### config.mk
export PLATFORM = asap7
export DESIGN_NAME = brownout_rst_seq_flat
export DESIGN_NICKNAME = d
export VERILOG_FILES = /design/src/rtl/brownout_rst_seq_if.sv /design/src/rtl/brownout_rst_seq.sv /design/src/flat_wrapper.sv
export SDC_FILE = /design/constraint.sdc
export NUM_CORES = 1
export LEC_CHECK = 0
export BUFFER_PORTS_ARGS = -buffer_cell BUFx4_ASAP7_75t_R
export CAP_MARGIN = 5
export CORE_ASPECT_RATIO = 0.8
export CORE_UTILIZATION = 55
export CORNER = BC
export DETAILED_ROUTE_END_ITERATION = 10
export MAX_ROUTING_LAYER = M5
export PLACE_DENSITY = 0.78
export SYNTH_ARGS = -nofsm -noshare
export SYNTH_HDL_FRONTEND = slang
export SYNTH_SLANG_ARGS = --single-unit
### constraint.sdc
# times in ps, capacitances in fF
create_clock -name osc_ck -period 458 [get_ports osc_ck]
set_clock_uncertainty 5 [all_clocks]
set_input_delay 114.5 -clock osc_ck [delete_from_list [all_inputs] [get_ports osc_ck]]
set_output_delay 114.5 -clock osc_ck [all_outputs]
set_load 0.5 [all_outputs]
### src/rtl/brownout_rst_seq_if.sv
// ---------------------------------------------------------------------------
// brownout_rst_seq_if
//
// Purpose: groups the detector-side inputs and the firmware/system-side
// outputs of the brownout reset sequencer into one bundle.
//
// Signal semantics (there is no valid/ready handshake on this block):
//   ena, brout, vunder and clr_flags are driven by the master side.
//   brout and vunder are asynchronous levels. ena is a synchronous level.
//   clr_flags is a synchronous one-cycle pulse. All outputs are registered
//   in the sequencer clock domain and are valid every cycle.
//
// Ports (modport slave = sequencer view):
//   ena          in   detector enable (0 = detector off)
//   brout        in   brownout indication, async, 1 = below trip
//   vunder       in   under-voltage indication, async
//   clr_flags    in   clears sticky flags and event counter
//   sys_rst_n    out  stretched active-low system reset
//   brout_flag   out  sticky, set on each counted brownout
//   vunder_flag  out  sticky, set on synchronized vunder rising edge
//   vunder_sync  out  synchronized vunder
//   event_cnt    out  saturating brownout event count
//   state        out  debug FSM state (0 DISABLED, 1 RUN, 2 BROWNOUT, 3 RELEASE)
// ---------------------------------------------------------------------------
interface brownout_rst_seq_if #(
    parameter int CNT_W = 8
);
    logic             ena;
    logic             brout;
    logic             vunder;
    logic             clr_flags;
    logic             sys_rst_n;
    logic             brout_flag;
    logic             vunder_flag;
    logic             vunder_sync;
    logic [CNT_W-1:0] event_cnt;
    logic [1:0]       state;

    modport master (
        output ena, brout, vunder, clr_flags,
        input  sys_rst_n, brout_flag, vunder_flag, vunder_sync, event_cnt, state
    );

    modport slave (
        input  ena, brout, vunder, clr_flags,
        output sys_rst_n, brout_flag, vunder_flag, vunder_sync, event_cnt, state
    );
endinterface

### src/rtl/brownout_rst_seq.sv
// ---------------------------------------------------------------------------
// brownout_rst_seq
//
// Purpose: reset sequencer placed directly after the brownout detector.
// Synchronizes the detector's asynchronous brownout and under-voltage
// indications into the osc_ck domain, generates a stretched glitch-free
// active-low system reset from the brownout indication, and keeps sticky
// status flags plus a saturating brownout event counter for firmware.
//
// Parameters:
//   HOLD_CYCLES  cycles reset is held after brownout clears or after
//                enable/reset (>= 1)
//   CNT_W        width of the brownout event counter
//
// Ports:
//   osc_ck  in   sequencer clock
//   rst     in   asynchronous active-high reset
//   bus     --   brownout_rst_seq_if.slave (see interface header)
// ---------------------------------------------------------------------------
module brownout_rst_seq #(
    parameter int HOLD_CYCLES = 64,
    parameter int CNT_W       = 8
) (
    input  logic                osc_ck,
    input  logic                rst,
    brownout_rst_seq_if.slave   bus
);

    localparam int                HW        = $clog2(HOLD_CYCLES + 1);
    localparam logic [HW-1:0]     HOLD_LOAD = HW'(HOLD_CYCLES - 1);
    localparam logic [CNT_W-1:0]  CNT_MAX   = '1;

    typedef enum logic [1:0] {
        ST_DISABLED = 2'd0,
        ST_RUN      = 2'd1,
        ST_BROWNOUT = 2'd2,
        ST_RELEASE  = 2'd3
    } state_t;

    // Synchronizer flops
    logic brout_m, brout_s;
    logic vunder_m, vunder_s, vunder_prev;

    // FSM and hold counter
    state_t          state_q, state_d;
    logic [HW-1:0]   hold_q, hold_d;
    logic            count_evt;

    // Registered outputs
    logic             sys_rst_n_q;
    logic             brout_flag_q;
    logic             vunder_flag_q;
    logic [CNT_W-1:0] event_cnt_q;

    logic vunder_rise;

    // -----------------------------------------------------------------------
    // 2-flop synchronizers; vunder_prev feeds the rising-edge detector
    // -----------------------------------------------------------------------
    always_ff @(posedge osc_ck or posedge rst) begin
        if (rst) begin
            brout_m     <= 1'b0;
            brout_s     <= 1'b0;
            vunder_m    <= 1'b0;
            vunder_s    <= 1'b0;
            vunder_prev <= 1'b0;
        end else begin
            brout_m     <= bus.brout;
            brout_s     <= brout_m;
            vunder_m    <= bus.vunder;
            vunder_s    <= vunder_m;
            vunder_prev <= vunder_s;
        end
    end

    assign vunder_rise = vunder_s & ~vunder_prev;

    // -----------------------------------------------------------------------
    // FSM state register
    // -----------------------------------------------------------------------
    always_ff @(posedge osc_ck or posedge rst) begin
        if (rst) begin
            state_q <= ST_RELEASE;
            hold_q  <= HOLD_LOAD;
        end else begin
            state_q <= state_d;
            hold_q  <= hold_d;
        end
    end

    // -----------------------------------------------------------------------
    // FSM next state. ena=0 overrides everything. Only RUN->BROWNOUT is a
    // counted event; a re-trip from RELEASE is a continuation of the same
    // brownout.
    // -----------------------------------------------------------------------
    always_comb begin
        state_d   = state_q;
        hold_d    = hold_q;
        count_evt = 1'b0;
        if (!bus.ena) begin
            state_d = ST_DISABLED;
        end else begin
            case (state_q)
                ST_DISABLED: begin
                    state_d = ST_RELEASE;
                    hold_d  = HOLD_LOAD;
                end
                ST_RUN: begin
                    if (brout_s) begin
                        state_d   = ST_BROWNOUT;
                        count_evt = 1'b1;
                    end
                end
                ST_BROWNOUT: begin
                    if (!brout_s) begin
                        state_d = ST_RELEASE;
                        hold_d  = HOLD_LOAD;
                    end
                end
                ST_RELEASE: begin
                    if (brout_s) begin
                        state_d = ST_BROWNOUT;
                    end else if (hold_q == '0) begin
                        state_d = ST_RUN;
                    end else begin
                        hold_d = hold_q - HW'(1);
                    end
                end
                default: begin
                    state_d = ST_RELEASE;
                    hold_d  = HOLD_LOAD;
                end
            endcase
        end
    end

    // -----------------------------------------------------------------------
    // sys_rst_n is registered from the next state so it changes on the same
    // edge as the state and never glitches between RELEASE and BROWNOUT.
    // -----------------------------------------------------------------------
    always_ff @(posedge osc_ck or posedge rst) begin
        if (rst) begin
            sys_rst_n_q <= 1'b0;
        end else begin
            sys_rst_n_q <= (state_d == ST_RUN) || (state_d == ST_DISABLED);
        end
    end

    // -----------------------------------------------------------------------
    // Sticky flags and saturating counter. A set/increment in the same cycle
    // as clr_flags wins, leaving the flag set and the counter at 1.
    // -----------------------------------------------------------------------
    always_ff @(posedge osc_ck or posedge rst) begin
        if (rst) begin
            brout_flag_q  <= 1'b0;
            vunder_flag_q <= 1'b0;
            event_cnt_q   <= '0;
        end else begin
            if (count_evt) begin
                brout_flag_q <= 1'b1;
                if (bus.clr_flags) begin
                    event_cnt_q <= CNT_W'(1);
                end else if (event_cnt_q != CNT_MAX) begin
                    event_cnt_q <= event_cnt_q + CNT_W'(1);
                end
            end else if (bus.clr_flags) begin
                brout_flag_q <= 1'b0;
                event_cnt_q  <= '0;
            end

            if (vunder_rise) begin
                vunder_flag_q <= 1'b1;
            end else if (bus.clr_flags) begin
                vunder_flag_q <= 1'b0;
            end
        end
    end

    assign bus.sys_rst_n   = sys_rst_n_q;
    assign bus.brout_flag  = brout_flag_q;
    assign bus.vunder_flag = vunder_flag_q;
    assign bus.vunder_sync = vunder_s;
    assign bus.event_cnt   = event_cnt_q;
    assign bus.state       = state_q;

endmodule

### src/flat_wrapper.sv
// flat-port wrapper written by rule: the top's interface ports become plain ports
module brownout_rst_seq_flat 
#(
    parameter int HOLD_CYCLES = 64,
    parameter int CNT_W       = 8
)
  (osc_ck, rst, bus_ena, bus_brout, bus_vunder, bus_clr_flags, bus_sys_rst_n, bus_brout_flag, bus_vunder_flag, bus_vunder_sync, bus_event_cnt, bus_state);
  brownout_rst_seq_if #(.CNT_W(CNT_W)) bus_i ();
  input  logic osc_ck;
  input  logic rst;
  input wire logic [$bits(bus_i.ena)-1:0] bus_ena;
  input wire logic [$bits(bus_i.brout)-1:0] bus_brout;
  input wire logic [$bits(bus_i.vunder)-1:0] bus_vunder;
  input wire logic [$bits(bus_i.clr_flags)-1:0] bus_clr_flags;
  output wire logic [$bits(bus_i.sys_rst_n)-1:0] bus_sys_rst_n;
  output wire logic [$bits(bus_i.brout_flag)-1:0] bus_brout_flag;
  output wire logic [$bits(bus_i.vunder_flag)-1:0] bus_vunder_flag;
  output wire logic [$bits(bus_i.vunder_sync)-1:0] bus_vunder_sync;
  output wire logic [$bits(bus_i.event_cnt)-1:0] bus_event_cnt;
  output wire logic [$bits(bus_i.state)-1:0] bus_state;
  assign bus_i.ena = bus_ena;
  assign bus_i.brout = bus_brout;
  assign bus_i.vunder = bus_vunder;
  assign bus_i.clr_flags = bus_clr_flags;
  assign bus_sys_rst_n = bus_i.sys_rst_n;
  assign bus_brout_flag = bus_i.brout_flag;
  assign bus_vunder_flag = bus_i.vunder_flag;
  assign bus_vunder_sync = bus_i.vunder_sync;
  assign bus_event_cnt = bus_i.event_cnt;
  assign bus_state = bus_i.state;
  brownout_rst_seq #(.HOLD_CYCLES(HOLD_CYCLES), .CNT_W(CNT_W)) u_core (.osc_ck(osc_ck), .rst(rst), .bus(bus_i));
endmodule
After elaboration in Yosys (flattened, before gate mapping)
Cells that the tools add are included.
- output and inout port bits: 14
- logic and storage cells: 53
- bits in registers: 25
- bits of input ports: 6
- add/sub/neg operators: 2
- bitwise operators: 2
- mux-type cells: 20
- equal/unequal tests: 8
- reductions and logical operators: 10
- operator list (operator ; count):
    two-way mux 8 bit ; 4
    two-way mux 7 bit ; 3
    one-hot mux 7 bit (3 select lines) ; 1
    two-way mux 2 bit ; 5
    adder 8 x 1 -> 8 bit (second input constant) ; 1
    != test 8 bit (second input constant) ; 1
    one-hot mux 2 bit (4 select lines) ; 1
    logical NOT 7 bit ; 1
    subtractor 7 x 1 -> 7 bit (second input constant) ; 1
    two-way mux 1 bit ; 6
    != test 2 bit (second input constant) ; 3
    nonzero test 2 bit ; 3
    AND reduction 5 bit ; 1
    == test 2 x 1 -> 1 bit (second input constant) ; 2
    == test 2 bit (second input constant) ; 2
    logical NOT 2 bit ; 2
    nonzero test 3 bit ; 1
    AND reduction 2 bit ; 1
    bitwise AND 1 bit ; 1
    logical OR 1 bit ; 1
    inverter 1 bit ; 1

Depth between registers and ports, before layout
Gate-level depths: netlist of the first run.
- word-level depth: 7
- depth in mapped cells: 6
- depth with buffers taken out: 4

Worst setup path before layout of the first run
No wires, ideal clock.
- kind: input port to flip-flop
- start point: input port bus_ena
- end point: register u_core.event_cnt_q[5] (netlist: u_core.bus.event_cnt[5])
- path buffers: 1
- arrival: 211.7 ps
- stages on the path: 5
- data required time: 447.4 ps
- slack: 235.7 ps
- library setup time: 5.6 ps
- path through: INVx1 > OR4x1 > BUFx3 > OA211x2 > OR3x2
- cells in the longest elaborated chain, start to end: 3
- elaborated cells between the ends (all ways): 4
- ends and longest elaborated chain (what ; RTL line ; source):
    start: declaration ; flat_wrapper.sv:11 ; input wire logic [$bits(bus_i.ena)-1:0] bus_ena;
    two-way mux 1 bit * ; brownout_rst_seq.sv:100 ; if (!bus.ena) begin
    nonzero test 2 bit (no line) ; - ;
    AND reduction 2 bit (no line) ; - ;
    end signal: assignment ; brownout_rst_seq.sv:164 ; event_cnt_q <= event_cnt_q + CNT_W'(1);
    end: declaration ; brownout_rst_seq.sv:53 ; logic [CNT_W-1:0] event_cnt_q;
Mark *: on every way between the ends. The rest lies on a longest branch, timed or not.
A chain may end at the register's enable or synchronous reset.

Worst setup path in the final report of the first run
- start point: register u_core.state_q[0] (netlist: u_core.bus.state[0])
- end point: output port bus_state[0]
- RTL lines (what ; RTL line ; source):
    start: declaration ; brownout_rst_seq.sv:45 ; state_t state_q, state_d;
    start signal: assignment ; brownout_rst_seq.sv:86 ; state_q <= state_d;
    end: declaration ; flat_wrapper.sv:20 ; output wire logic [$bits(bus_i.state)-1:0] bus_state;
No word-level cell between the ends.

==> results of run 1 <==
[power by group through the flow]
| stage | clock network (mW) | registers, mW | logic (mW) |
|---|---|---|---|
| 2_1_floorplan | 0 | 0.0647 | 0.0170 |
| 5_1_grt | 0.0399 | 0.0657 | 0.0190 |
| 6_report | 0.0376 | 0.0654 | 0.0180 |
| 3_3_place_gp | 0 | 0.0672 | 0.0178 |
| 4_1_cts | 0.0385 | 0.0654 | 0.0180 |
| 3_5_place_dp | 0 | 0.0673 | 0.0180 |
[Yosys cell counts (4+ instances only)]
cell type,number
DFFASRHQNx1,25
INVx1,25
OR3x1,8
OA21x2,7
OR4x1,7
OA211x2,6
AO21x1,5
AOI21x1,5
OAI21x1,5
AND3x1,4
NAND2x1,4
NOR2x1,4
[path summary, 6_finish.rpt]
path,end,cells past startpoint,slack [ps]
min in group asynchronous,u_core.vunder_prev,2,113
worst max register to register,u_core.hold_q[3],4,263
worst min register to register,u_core.brout_s,1,27
max in group asynchronous,u_core.bus.state[1],2,272
worst min-delay path,u_core.brout_s,1,27
worst max-delay path,bus_state[0],2,193
[metal layers]
layer	vias to the layer above	GRT usage	wire length [µm]
M1	504	-	-
M2	736	0.155	132
M3	62	0.121	144
M4	16	0.0219	22
M5	0	0.0218	13
M6	0	-	0
M7	-	-	0
[per-stage QoR]
stage	hold WS [ps]	power, mW	utilization
floorplan	25.8	0.0817	-
global placement	26.0	0.0850	0.675
detailed placement	26.4	0.0853	0.675
CTS	27.0	0.122	0.684
global route	27.0	0.125	0.684
finish	26.8	0.121	0.684
[flip-flops by register name (all words and copies together) (netlist names)]
register,cells
u_core.hold_q,7
u_core.bus.sys_rst_n,1
u_core.bus.brout_flag,1
u_core.vunder_prev,1
u_core.brout_m,1
u_core.brout_s,1
u_core.bus.vunder_flag,1
u_core.bus.event_cnt,8
u_core.bus.state,2
u_core.vunder_m,1
u_core.bus.vunder_sync,1
[cells by family (layout without fill, tap and decap cells)]
family,after synthesis,after routing,synth area share
AND/OR/NAND/NOR,40,40,0.199
AO/OA/AOI/OAI,33,33,0.210
buffers and inverters,33,50,0.0999
flip-flops,25,25,0.488
other,1,25,0.00225
[critical path, stage by stage (launching register included)]
cell and delay (ps):
DFFASRHQNx1 71, INVx3 15, BUFx4 20
[layout make-up]
cell class / instances / share of cell area
Clock buffer: 3 / 0.00946
Clock inverter: 1 / 0.00378
Inverter: 27 / 0.0542
Multi-Input combinational cell: 73 / 0.344
Sequential cell: 25 / 0.410
Tap cell: 38 / 0.0479
Tie cell: 25 / 0.0473
Timing Repair Buffer: 19 / 0.0839
==> flow_metrics.py, run 1 <==
metrics = {
    "routing": {
        "routed_via_density": 6.25,
        "drc": 0,
        "vias": 1318,
        "wl_um": 312,
        "drtPass1Iterations": 2,
        "drt_first_iter_violations": 38,
        "ant_nets": 0,
        "wl_per_cell_um": 1.48,
    },
    "sta": {
        "slew_headroom": 0.471,
        "final_hold_viol_count": 0,
        "rsz0062_at_grt": "false",
        "setup_tns_ps": 0,
        "setup_viol_count_final": 0,
        "timing.final.crit_share": 0.579,
        "fmax_ghz": 3.77,
        "report.final.slew_viol_count": 0,
        "tightest_slew_ps": 169,
        "setup_slack_ps": 193,
        "period_minus_slack_ps": 265,
    },
    "synth": {
        "syn_area_um2": 19.4,
        "syn_inst": 132,
        "ys_seq_elements": 25,
        "synth_warnings": 1,
        "synth_top_area_share": 0.488,
        "avgSynthCellArea_um2": 0.147,
        "yosysTopAreaCell": "DFFASRHQNx1",
        "synthArstFlopShare": 1.00,
        "yosysUniqueCellTypes": 30,
        "seq_area_frac_synth": 0.488,
        "synth_area_leaders": "DFFASRHQNx1, INVx1, OA21x2",
        "synthFlopType": "DFFASRHQNx1",
    },
    "global_route": {
        "grt.overflow.total": 0,
        "grt_use_total": 0.0852,
        "grt_pass1_vias": 1170,
        "grt_max_degree": 26,
        "grt_pass1_wl_um": 522,
    },
    "cts": {
        "ctsResizeCount": 0,
        "postCtsSetupBuffers": 0,
        "cts_hold_buf": 0,
        "cts_buffers": 3,
        "clock-sinks": 25,
        "clk_latency_ps": 39,
        "cts_tree": "built",
        "htree_num_levels": 1,
        "clockBufferDepth": 2,
        "cts-root-buf": "BUFx2",
        "cts.clk_slew.worst_paths_ps": 35,
    },
    "finish": {
        "seqCellArea_um2": 9.48,
        "syn2layout_area_growth_pct": 19.2,
        "final_net_count": 180,
        "drive_gt1_frac": 0.295,
        "antenna_cells": 0,
        "multi_input_area_um2": 7.95,
        "layout_common_cells": "INVx1, DFFASRHQNx1, TIEHIx1",
        "final_cells": 211,
        "fillers": 179,
        "fin_area_um2": 23.1,
    },
    "place": {
        "dp_slack_ps": 205,
        "gp_congestion": 0.530,
        "dpl_cell_area_um2": 22.8,
        "place_hpwl_um": 236,
        "dp.cells": 207,
        "io_buffers": 19,
    },
    "floorplan": {
        "design.die.area_um2": 63.2,
        "die_h_um": 7.31,
        "ios": 20,
        "row_count": 19,
        "initial_core_util": 0.574,
        "core_um2": 33.8,
        "fp.dieW_um": 8.64,
    },
    "pwr": {
        "leakage_nw": 11.0,
        "seq_power_share": 0.540,
        "ir_drop_v": 0.00164,
        "p_sw_frac": 0.340,
        "clkPwrFrac": 0.311,
        "powerDensity_nw_per_um2": 5230,
        "p_sw_uw": 41.1,
        "p_comb_frac": 0.149,
        "intPower_uw": 79.9,
    },
    "hold_path": {
        "holdCritPathClass": "register to register",
        "min_from": "u_core.brout_m",
    },
    "setup_path": {
        "crit_start": "u_core.bus.state[0]",
        "crit_path_max_fanout": 8,
        "startpoint_type": "register",
        "criticalPathCategory": "register to output pin",
        "cp-end-kind": "output pin",
        "reg2reg_from": "u_core.hold_q[0]",
        "required_ps": 339,
        "arrival_ps": 146,
    },
    "flow_run": {
        "max_cap_violations": 0,
    },
    "status": {
        "status": "complete, no violations",
    },
}
Power figures use the tool's default switching activity.
==> run 2, diff against run 1 <==
--- a/config.mk
+++ b/config.mk
@@ -5,6 +5,7 @@
 export SDC_FILE = /design/constraint.sdc
 export NUM_CORES = 1
 export LEC_CHECK = 0
+export ABC_AREA = 1
 export BUFFER_PORTS_ARGS = -buffer_cell BUFx4_ASAP7_75t_R
 export CAP_MARGIN = 5
 export CORE_ASPECT_RATIO = 0.8
==> constraint.sdc (replaced) <==
# times in ps, capacitances in fF
create_clock -name osc_ck -period 250 [get_ports osc_ck]
set_clock_uncertainty 5 [all_clocks]
set_input_delay 62.5 -clock osc_ck [delete_from_list [all_inputs] [get_ports osc_ck]]
set_output_delay 62.5 -clock osc_ck [all_outputs]
set_load 0.5 [all_outputs]
==> run 2 against run 1 <==
  * Combinational power rose to 3.9 times the previous value
  * Via count increased by 0.30%
  * Clock power up 130%
  * Sequential share of layout area shrank 3.2 points
  * First-iteration DRC count shrank 53%
  * Global-route usage decreased by 0.20 points
  * Core utilization increased by 4.0 points
  * Sequential power up 100%
  * Die area grew 3.3%
  * Register-to-register slack got worse by 200 ps
  * Wire length decreased by 1.3%
  * Critical path type unchanged
==> flow_metrics.py, run 2 <==
metrics = {
    "synth": {
        "synthFlopType": "DFFASRHQNx1",
        "avgSynthCellArea_um2": 0.137,
        "synthArstFlopShare": 1.00,
        "yosysUniqueCellTypes": 21,
        "seq_area_frac_synth": 0.468,
        "syn_area_um2": 20.3,
        "netlist_top_cells_count": "INVx1, NAND2x1, DFFASRHQNx1",
        "yosysTopAreaCell": "DFFASRHQNx1",
        "ys_seq_elements": 25,
        "syn_inst": 148,
        "synth_area_leaders": "DFFASRHQNx1, NAND2x1, OAI21x1",
        "synth_top_area_share": 0.468,
        "synth_warnings": 1,
        "yosysMostFrequentCell": "INVx1",
    },
    "cts": {
        "clock-sinks": 25,
        "cts_buffers": 3,
        "cts_hold_buf": 0,
        "clk_latency_ps": 36,
        "cts_tree": "built",
        "postCtsSetupBuffers": 0,
        "cts-root-buf": "BUFx2",
        "clockBufferDepth": 2,
        "htree_num_levels": 1,
        "ctsResizeCount": 0,
        "cts.clk_slew.worst_paths_ps": 30,
    },
    "global_route": {
        "grt_max_degree": 15,
        "grt_pass1_vias": 1328,
        "grt_pass1_wl_um": 547,
        "grt_use_total": 0.0831,
        "grt.overflow.total": 0,
    },
    "routing": {
        "drtPass1Iterations": 2,
        "vias": 1322,
        "drc": 0,
        "wl_per_cell_um": 1.31,
        "wl_um": 308,
        "ant_nets": 0,
        "routed_via_density": 5.60,
        "drt_first_iter_violations": 18,
    },
    "hold_path": {
        "worstHoldPathCells": 1,
        "holdCritPathClass": "input pin to register",
    },
    "finish": {
        "final_common_cell": "INVx1",
        "largest_reg_flops": 8,
        "utilization": 0.724,
        "syn2layout_area_growth_pct": 23.7,
        "fillers": 204,
        "antenna_cells": 0,
        "final_net_count": 205,
        "layout_common_cells": "INVx1, NAND2x1, DFFASRHQNx1, TIEHIx1",
        "drive_gt1_frac": 0.207,
        "fin_area_um2": 25.1,
    },
    "setup_path": {
        "crit_path_max_fanout": 4,
        "cp-endpoint": "bus_event_cnt[4]",
        "reg2reg_to": "u_core.bus.state[1]",
        "r2r_cells": 6,
        "required_ps": 183,
        "slowest_delay_ps": 59,
        "startpoint_type": "register",
        "cp-end-kind": "output pin",
        "slowest_stage": "DFFASRHQNx1",
        "timing.reg2reg.setup_slack_ps": 58,
        "crit_start": "u_core.bus.event_cnt[4]",
        "reg2reg_from": "u_core.hold_q[4]",
        "crit_path_cell_trace": "INVx1, BUFx4",
        "criticalPathCategory": "register to output pin",
        "arrival_ps": 136,
    },
    "sta": {
        "timing.final.crit_share": 0.815,
        "tightest_slew_ps": 67.6,
        "finalHoldWorstSlack_ps": 21.5,
        "report.final.slew_viol_count": 0,
        "setup_viol_count_final": 0,
        "period_minus_slack_ps": 204,
        "final_hold_viol_count": 0,
        "rsz0062_at_grt": "false",
        "slew_headroom": 0.789,
        "fmax_ghz": 4.91,
        "setup_tns_ps": 0,
    },
    "pwr": {
        "powerDensity_nw_per_um2": 11600,
        "ir_drop_v": 0.00333,
        "leakage_nw": 11.8,
    },
    "floorplan": {
        "initial_core_util": 0.585,
        "die_h_um": 7.43,
        "core_um2": 34.6,
        "ios": 20,
        "fp.dieW_um": 8.79,
        "design.die.area_um2": 65.3,
        "row_count": 19,
    },
    "place": {
        "gp_congestion": 0.545,
        "io_buffers": 19,
        "dpl_cell_area_um2": 24.6,
        "place_hpwl_um": 259,
    },
    "flow_run": {
        "max_cap_violations": 0,
    },
    "status": {
        "status": "complete, no violations",
    },
}
==> run 2: worst min path at each step <==
stage	start	end	slack [ps]
6_report	bus_brout	u_core.brout_m	22
5_1_grt	bus_brout	u_core.brout_m	19
4_1_cts	bus_brout	u_core.brout_m	21
3_5_place_dp	u_core.brout_m	u_core.brout_s	27
3_3_place_gp	u_core.vunder_m	u_core.bus.vunder_sync	27
2_1_floorplan	u_core.brout_m	u_core.brout_s	26
==> run 2: cells by family after synthesis <==
logic type | after synthesis | share of synthesized area
flip-flops | 25 | 0.468
AO/OA/AOI/OAI | 37 | 0.202
buffers and inverters | 34 | 0.0770
other | 1 | 0.00216
AND/OR/NAND/NOR | 49 | 0.235
XOR/XNOR | 2 | 0.0158
==> run 2: where the power goes <==
group          internal (mW)  leakage [nW]  total [mW]  switching (mW)
Clock                 0.0436         0.359      0.0876          0.0440
Sequential             0.120          2.79       0.133          0.0133
Combinational         0.0265          8.66      0.0709          0.0444
Total                  0.190          11.8       0.292           0.102
==> run 2: layer usage <==
layer  global-route usage  share of wire  wire (µm)
M4                 0.0226          0.075         23
M2                  0.146           0.40        122
M5                 0.0111          0.019          6
M3                  0.130           0.50        155
M7                      -              0          0
M6                      -              0          0
==> run 2: per-stage QoR <==
stage	power, mW	instances	setup slack (ps)
finish	0.292	236	46.2
global route	0.302	236	40.0
CTS	0.293	236	46.1
detailed placement	0.207	232	59.1
global placement	0.206	232	61.8
floorplan	0.191	172	77.0
==> run 2: worst max-delay path: cells and delay by family, from the launching register on <==
kind                   cells  cell delay [ps]
buffers and inverters      2               40
flip-flops                 1               59
==> run 2: layout make-up <==
class                   instances  area (µm²)  area share
well taps                      38        1.11      0.0442
clock buffers                   4       0.452      0.0180
repair buffers                 22        2.20      0.0878
inverters                      34        1.56      0.0622
flip-flops and latches         25        9.48       0.378
multi-input cells              88        9.19       0.366
tie cells                      25        1.09      0.0436
==> run 3, diff against run 2 <==
==> constraint.sdc (replaced) <==
# times in ps, capacitances in fF
create_clock -name osc_ck -period 210 [get_ports osc_ck]
set_clock_uncertainty 5 [all_clocks]
set_input_delay 52.5 -clock osc_ck [delete_from_list [all_inputs] [get_ports osc_ck]]
set_output_delay 52.5 -clock osc_ck [all_outputs]
set_load 0.5 [all_outputs]
==> run 3 against run 2 <==
  * Global-route usage down 0.10 points
  * Core utilization hardly changed
  * Non-clock buffer count is 2 higher
==> flow_metrics.py, run 3 (same netlist as run 2, synthesis figures left out) <==
metrics = {
    "sta": {
        "period_minus_slack_ps": 193,
        "timing.final.crit_share": 0.918,
        "setup_tns_ps": 0,
        "setup_viol_count_final": 0,
        "final_hold_viol_count": 0,
        "slew_headroom": 0.816,
        "finalHoldWorstSlack_ps": 12.2,
        "report.final.slew_viol_count": 0,
        "fmax_ghz": 5.18,
        "tightest_slew_ps": 58.9,
        "rsz0062_at_grt": "false",
    },
    "finish": {
        "syn2layout_area_growth_pct": 23.8,
        "seqCellArea_um2": 9.48,
        "drive_gt1_frac": 0.215,
        "fin_area_um2": 25.1,
        "final_common_cell": "INVx1",
        "fillers": 192,
        "antenna_cells": 0,
        "final_net_count": 207,
        "multi_input_area_um2": 9.19,
        "largest_reg_flops": 8,
        "layout_common_cells": "INVx1, NAND2x1, DFFASRHQNx1, TIEHIx1",
        "final_cells": 238,
    },
    "pwr": {
        "p_sw_frac": 0.375,
        "ir_drop_v": 0.00440,
        "p_comb_frac": 0.276,
        "power_uw": 323,
        "clkPwrFrac": 0.236,
        "leakage_nw": 11.8,
        "seq_power_share": 0.488,
        "powerDensity_nw_per_um2": 12900,
        "intPower_uw": 202,
        "p_sw_uw": 121,
    },
    "setup_path": {
        "timing.reg2reg.setup_slack_ps": 20,
        "reg2reg_from": "u_core.hold_q[2]",
        "slowest_delay_ps": 59,
        "crit_path_cell_trace": "INVx1, BUFx4",
        "r2r_cells": 7,
        "slowest_stage": "DFFASRHQNx1",
        "startpoint_type": "register",
        "arrival_ps": 135,
        "required_ps": 153,
        "crit_path_max_fanout": 4,
        "cp-end-kind": "output pin",
        "reg2reg_to": "u_core.hold_q[5]",
        "criticalPathCategory": "register to output pin",
    },
    "hold_path": {
        "holdCritPathClass": "input pin to register",
        "min_from": "bus_brout",
        "worstHoldPathCells": 1,
        "holdPathEnd": "u_core.brout_m",
    },
    "cts": {
        "clock-sinks": 25,
        "clockBufferDepth": 2,
        "clk_latency_ps": 36,
        "cts_tree": "built",
        "cts_hold_buf": 0,
        "ctsResizeCount": 0,
        "cts.clk_slew.worst_paths_ps": 29,
        "postCtsSetupBuffers": 0,
        "cts_buffers": 3,
        "cts-root-buf": "BUFx2",
        "htree_num_levels": 1,
    },
    "place": {
        "dp.cells": 234,
        "gp_congestion": 0.559,
        "dpl_cell_area_um2": 24.8,
        "io_buffers": 19,
        "place_hpwl_um": 268,
    },
    "routing": {
        "wl_per_cell_um": 1.32,
        "wl_um": 315,
        "routed_via_density": 5.58,
        "drt_first_iter_violations": 14,
        "ant_nets": 0,
        "drtPass1Iterations": 2,
        "vias": 1328,
        "drc": 0,
    },
    "global_route": {
        "grt_pass1_vias": 1255,
        "grt_pass1_wl_um": 530,
        "grt_use_total": 0.0821,
        "grt_max_degree": 17,
        "grt.overflow.total": 0,
    },
    "floorplan": {
        "row_count": 19,
        "core_um2": 34.6,
        "initial_core_util": 0.585,
        "design.die.area_um2": 65.3,
        "die_h_um": 7.43,
        "fp.dieW_um": 8.79,
        "ios": 20,
    },
    "flow_run": {
        "max_cap_violations": 0,
    },
    "status": {
        "status": "complete, no violations",
    },
}
run 3: cell count changes in the layout (fill, tap and decap cells not counted), sizes merged:
| cell | delta |
|---|---|
| BUF | +2 |
run 3: layout make-up:
class                      instances  share of cell area
timing repair buffer              24              0.0947
clock buffer                       4              0.0116
tap                               38              0.0442
sequential                        25               0.378
multi-input combinational         88               0.366
inverter                          34              0.0622
tie                               25              0.0436
run 3: per-layer routing:
layer | wire (µm) | track usage
M5 | 6 | 0.0104
M3 | 162 | 0.131
M6 | 0 | -
M4 | 27 | 0.0245
M2 | 119 | 0.140
M7 | 0 | -
run 3: worst max path at each step:
| stage | start | endpoint |
|---|---|---|
| 2_1_floorplan | u_core.hold_q[4] | u_core.bus.state[1] |
| 3_3_place_gp | u_core.hold_q[2] | u_core.hold_q[5] |
| 3_5_place_dp | u_core.hold_q[2] | u_core.hold_q[3] |
| 4_1_cts | u_core.bus.event_cnt[4] | bus_event_cnt[4] |
| 5_1_grt | u_core.bus.event_cnt[4] | bus_event_cnt[4] |
| 6_report | u_core.bus.event_cnt[4] | bus_event_cnt[4] |
run 3: critical path: cells and delay by family, from the launching register on:
family,cells,cell delay [ps]
flip-flops,1,59
buffers and inverters,2,40
run 3: power groups by stage:
stage | registers (mW) | clock network, mW | logic, mW
final | 0.157 | 0.0763 | 0.0891
after global routing | 0.158 | 0.0832 | 0.0931
after CTS | 0.157 | 0.0782 | 0.0892
after floorplan | 0.161 | 0 | 0.0669
after detailed placement | 0.161 | 0 | 0.0892
after global placement | 0.161 | 0 | 0.0871
run 3: stage by stage:
step	utilization	setup WS [ps]
finish	0.725	17.1
global route	0.725	10.5
CTS	0.725	16.3
detailed placement	0.716	26.6
global placement	0.716	31.5
floorplan	-	37.0
